[config.mk]
export PLATFORM = asap7
export DESIGN_NAME = guess_game_sequencer
export DESIGN_NICKNAME = d
export VERILOG_FILES = /design/src/rtl/guess_game_sequencer.sv
export SDC_FILE = /design/constraint.sdc
export NUM_CORES = 1
export LEC_CHECK = 0
export ABC_CLOCK_PERIOD_IN_PS = 260
export BUFFER_PORTS_ARGS = -buffer_cell BUFx3_ASAP7_75t_R
export CORE_ASPECT_RATIO = 0.5
export CORE_UTILIZATION = 57
export CORNER = BC
export DETAILED_ROUTE_END_ITERATION = 8
export HOLD_SLACK_MARGIN = 12.0
export PLACE_DENSITY = 0.8
export REMOVE_ABC_BUFFERS = 1
export SYNTH_ARGS = -nofsm -noshare
export SYNTH_HDL_FRONTEND = slang
export SYNTH_SLANG_ARGS = --single-unit
[constraint.sdc]
# times in ps, capacitances in fF
create_clock -name clk -period 260 [get_ports clk]
set_input_delay 13 -clock clk [delete_from_list [all_inputs] [get_ports clk]]
set_output_delay 13 -clock clk [all_outputs]
set_load 1 [all_outputs]
[src/rtl/guess_game_sequencer.sv]
// Number-guessing game sequencer: draws a target from a free-running LFSR, scores
// player guesses and drives the match/not_match inputs of the RGB LED controller.
//
// state      | meaning
// IDLE       | waiting for start, LED blue
// GEN        | one cycle: latch target from LFSR, reload tries
// WAIT_GUESS | guess_ready=1, waiting for a guess strobe
// SHOW_MATCH | green for DISPLAY_CYCLES cycles, then score and return to IDLE
// SHOW_MISS  | red for DISPLAY_CYCLES cycles, then retry or game over
// GAME_OVER  | red held until start begins a new round
module guess_game_sequencer #(
    parameter int         WIDTH          = 4,
    parameter int         DISPLAY_CYCLES = 4,
    parameter int         MAX_TRIES      = 3,
    parameter logic [7:0] LFSR_SEED      = 8'h01
) (
    input  logic             clk,
    input  logic             rst,
    input  logic             start,
    input  logic [WIDTH-1:0] guess,
    input  logic             guess_valid,
    output logic             guess_ready,
    output logic             match,
    output logic             not_match,
    output logic [3:0]       tries_left,
    output logic [7:0]       score,
    output logic [WIDTH-1:0] target
);

    localparam int CW = $clog2(DISPLAY_CYCLES + 1);
    localparam logic [CW-1:0] DISP_LAST = CW'(DISPLAY_CYCLES - 1);
    localparam logic [3:0]    TRIES_INIT = 4'(MAX_TRIES);

    typedef enum logic [2:0] {
        IDLE,
        GEN,
        WAIT_GUESS,
        SHOW_MATCH,
        SHOW_MISS,
        GAME_OVER
    } state_t;

    state_t        state;
    logic [7:0]    lfsr;
    logic [CW-1:0] disp_cnt;

    always_ff @(posedge clk or posedge rst) begin
        if (rst) begin
            lfsr <= LFSR_SEED;
        end else begin
            lfsr <= lfsr[0] ? ((lfsr >> 1) ^ 8'hB8) : (lfsr >> 1);
        end
    end

    // Outputs are set on the edge that enters each state so they stay registered.
    always_ff @(posedge clk or posedge rst) begin
        if (rst) begin
            state       <= IDLE;
            disp_cnt    <= '0;
            guess_ready <= 1'b0;
            match       <= 1'b0;
            not_match   <= 1'b0;
            tries_left  <= 4'd0;
            score       <= 8'd0;
            target      <= '0;
        end else begin
            case (state)
                IDLE: begin
                    if (start) begin
                        state <= GEN;
                    end
                end
                GEN: begin
                    target      <= lfsr[WIDTH-1:0];
                    tries_left  <= TRIES_INIT;
                    guess_ready <= 1'b1;
                    state       <= WAIT_GUESS;
                end
                WAIT_GUESS: begin
                    if (guess_valid) begin
                        guess_ready <= 1'b0;
                        disp_cnt    <= '0;
                        if (guess == target) begin
                            match <= 1'b1;
                            state <= SHOW_MATCH;
                        end else begin
                            not_match  <= 1'b1;
                            tries_left <= (tries_left != 4'd0) ? tries_left - 4'd1 : 4'd0;
                            state      <= SHOW_MISS;
                        end
                    end
                end
                SHOW_MATCH: begin
                    if (disp_cnt == DISP_LAST) begin
                        match <= 1'b0;
                        score <= (score == 8'hFF) ? 8'hFF : score + 8'd1;
                        state <= IDLE;
                    end else begin
                        disp_cnt <= disp_cnt + 1'b1;
                    end
                end
                SHOW_MISS: begin
                    if (disp_cnt == DISP_LAST) begin
                        if (tries_left == 4'd0) begin
                            state <= GAME_OVER;
                        end else begin
                            not_match   <= 1'b0;
                            guess_ready <= 1'b1;
                            state       <= WAIT_GUESS;
                        end
                    end else begin
                        disp_cnt <= disp_cnt + 1'b1;
                    end
                end
                GAME_OVER: begin
                    if (start) begin
                        not_match <= 1'b0;
                        state     <= GEN;
                    end
                end
                default: begin
                    state <= IDLE;
                end
            endcase
        end
    end

endmodule
==> results.txt <==
- Clock root buffer master: BUFx2
* Final worst-path cycle share: between 80% and 90%
* Crit Path Max Fanout: 7
- For this run, the number of Yosys warnings is 1.
- FF-to-FF path depth: 5
* Pre-CTS setup slack: around 51 ps
* Placed cell count: 269
- The critical path goes through OR2x6 -> OR5x1 -> OR4x1 -> NAND2x1 -> AND2x4.
- Worst-Margin Slew: ~140 ps
- Clock latency on the worst-skew pair: ~37 ps
- Number of buffers inserted to repair setup after CTS: 0
- In this run the standard cell core region covers 43.4 um2.
- Wire length on M3: around 220 um
* Setup-violating endpoint count in the final report: 0
- Worst hold-check path type: in2reg
- I/O pin cnt: 27
* Largest incremental delay on the critical path: around 55 ps
- Final sum of negative setup slack: 0 ps
- The post-route netlist has between 30% and 40% of its cells at a drive strength greater than 1.
- Launch point of the worst reg-to-reg path: disp_cnt[0]$_DFFE_PP0P_
* Die Width: around 12 um
- RSZ-0062 raised after global routing: false
- On the final layout, the worst clock skew is 3.04 ps.
- DPL Wire Length: roughly 330 um
- The first global-routing pass estimated approximately 730 um of wire.
- Fraction of M3 tracks used by global routing: 15.4%
- Number of fillers in the final layout: ~220
- Antenna violation net count after detailed routing: 0
* Timing endpoint of the critical path: score[6]$_DFFE_PP0P_
- Length of routed M4 wiring: a little under 40 um
- Worst setup slack after layout: ~45 ps
* Post-route M2 wirelength: around 160 um
- Area of the die: 77.9 um2
- CTS built an H-tree with a depth of 2.
- Data arrives at the worst endpoint at roughly 240 ps.
- Global routing used 15.2% of the available M2 tracks.
* M4 track utilization from global routing: 2.49%
- Per-cell routed wire length: roughly 1.6 um
* Die Height: around 6.8 um
- Global routing finished with a remaining overflow of 0.
* Sequential-to-total area share from yosys stat: ~48%
* Max-cap violations: 0
* Total power density per cell area: 25,400 nW/um2
* Global route hottest layer: M3
* Hold bufs inserted after CTS: 5
- FP Rows: 17
* Final number of hold-violating endpoints: 0
- The slowest stage of the critical path belongs to the cell DFFASRHQNx1.
- At the worst endpoint, the required time is roughly 280 ps.
* Starting density of the core: between 50% and 60%
- Area of the mapped netlist: 25.9 um2
* Crit Reg-Reg Endpoint: score[6]$_DFFE_PP0P_
- Hold timing on the final database bottoms out at a slack of 14.7 ps.
- In this run the tool buffered the top-level ports with 26 buffer cells.
- The worst setup path is captured at a register.
- Remaining max-slew budget at the tightest pin: 57.1%
- IR analysis of the VDD net gives a maximum drop of 8.77 mV.
- The worst setup path is launched from a register.
- Final weighted congestion in routability-driven placement: around 0.52
- Filler-free cell count of the finished design: ~280
- The longest clock path from root to sink contains 2 buffers.
* Unique cell type count in the Yosys netlist: 32
- The final route contains roughly 1,800 vias.
* Slack of the worst reg-to-reg path: roughly 45 ps
- Synthesis produced a netlist whose cell count is 180.
- Crit. Startpoint: disp_cnt[0]$_DFFE_PP0P_
- Maximum number of pins on one net before global-route repair: 23
- Fmax: around 4700 MHz
* Initial drt markers: 74
- After detailed routing, the number of remaining DRC violations is 0.
- Number of buffers inserted during clock tree synthesis: 5
* Wire length reported by the detailed router: between 400 and 500 um
- The number of pins exceeding their max-slew limit in the final report is 0.
- Clock tree synthesis found a total of 33 sinks.
* Ant. Diodes: 0
- Post-CTS repair changed the size of 0 cells.
- In this run the biggest area consumer among cell types represents 48.4% of the synthesized area.
- Synthesis inferred 33 register bits.
- Leading cell types in the layout, fill and taps excluded: INVx1 (33), DFFASRHQNx1 (33), TIEHIx1 (33)
- In this run the mean area of a mapped cell was between 0.1 and 0.15 um2.
* Leak Pwr: roughly 15 nW
- Compared with the post-synthesis result, the final layout area differs by 21.0%.
- DR pass1 iterations: 4
- CTS clk-pin slew, worst paths: 23 ps
* TritonCTS clock tree: done
- The run finished with clean final reports.
- The worst setup path is of the reg2reg kind.
- Number of global-route vias before repair: about 1,800
- Area leader, netlist: DFFASRHQNx1
- Dividing the detail-routed via count by the number of cells gives between 6 and 7.
* Total Nets Final: ~260
- Gr usage total: under 10%
* Clock period minus worst slack: roughly 210 ps
* Area contributors post-synth: DFFASRHQNx1 (48%), INVx1 (5.6%), OA21x2 (4.7%)
registers in the layout, summed over array words and instances (netlist names):
signal / flops
score: 8
tries_left: 4
target: 4
guess_ready: 1
not_match: 1
state: 3
disp_cnt: 3
match: 1
lfsr: 8
power breakdown:
part / switching (mW) / total [mW] / internal, mW
registers: 0.0450 / 0.256 / 0.211
clock network: 0.0648 / 0.110 / 0.0456
logic: 0.208 / 0.427 / 0.219
per-stage QoR:
step	utilization [%]	area, um2	power [mW]
floorplan	-	26.8	0.593
global placement	69.8	30.3	0.678
detailed placement	69.8	30.3	0.684
CTS	72.1	31.3	0.794
global route	72.1	31.3	0.821
finish	72.1	31.3	0.794
logic make-up after synthesis:
| kind of cell | synth area share (%) |
|---|---|
| AOI/OAI and AO/OA | 18.8 |
| xor gates and xnor gates | 5.64 |
| buffers and inverters | 7.84 |
| DFF | 48.4 |
| other | 0.169 |
| and+or+nand+nor | 19.2 |
cell usage after synthesis:
cell         count
BUFx3            1
OR5x1            2
AND2x2           2
AOI22x1          1
INVx1           33
AOI21x1          4
OR2x6            1
OR4x1            3
OAI22x1          1
OR2x2            7
OA22x2           1
INVx4            1
OR3x1           10
TIEHIx1          1
AO22x1           1
NAND2x1          9
OA21x2          12
AOI211x1         2
DFFASRHQNx1     33
OAI21x1          5
OA211x2          4
BUFx2            4
XOR2x2           7
BUFx4f           1
AND4x1           5
AND3x1           5
AO21x1          11
AO32x1           2
XNOR2x2          1
NOR2x1           8
AND2x4           1
XNOR2x1          1
layout make-up:
cell class                      count  area (um2)  share of cell area, %
Tie cell                           33        1.44                   4.62
Sequential cell                    33        12.5                   40.0
Timing Repair Buffer               34        2.90                   9.28
Clock buffer                        6       0.539                   1.72
Inverter                           34        1.53                   4.90
Clock inverter                      1      0.0875                  0.280
Tap cell                           34       0.991                   3.17
Multi-Input combinational cell    106        11.3                   36.0
per-layer routing:
metal | vias up | share of wire [%]
M4 | 25 | 8.9
M2 | 972 | 36
M3 | 129 | 49
M1 | 692 | -
M7 | - | 0
M6 | 0 | 0
M5 | 0 | 5.5
worst max-delay path: cells and delay by family (launching register included):
family	cells	cell delay [ps]
and+or+nand+nor	5	145
DFF	1	55
worst min path at each step:
stage / from / end / depth (start not counted)
6_report: guess_valid / match$_DFFE_PP0P_ / 4
5_1_grt: guess_valid / match$_DFFE_PP0P_ / 4
4_1_cts: guess_valid / match$_DFFE_PP0P_ / 4
3_5_place_dp: lfsr[7]$_DFF_PP0_ / lfsr[6]$_DFF_PP0_ / 1
3_3_place_gp: lfsr[7]$_DFF_PP0_ / lfsr[6]$_DFF_PP0_ / 1
2_1_floorplan: guess_valid / tries_left[2]$_DFFE_PP0P_ / 1
Power figures use the tool's default switching activity.
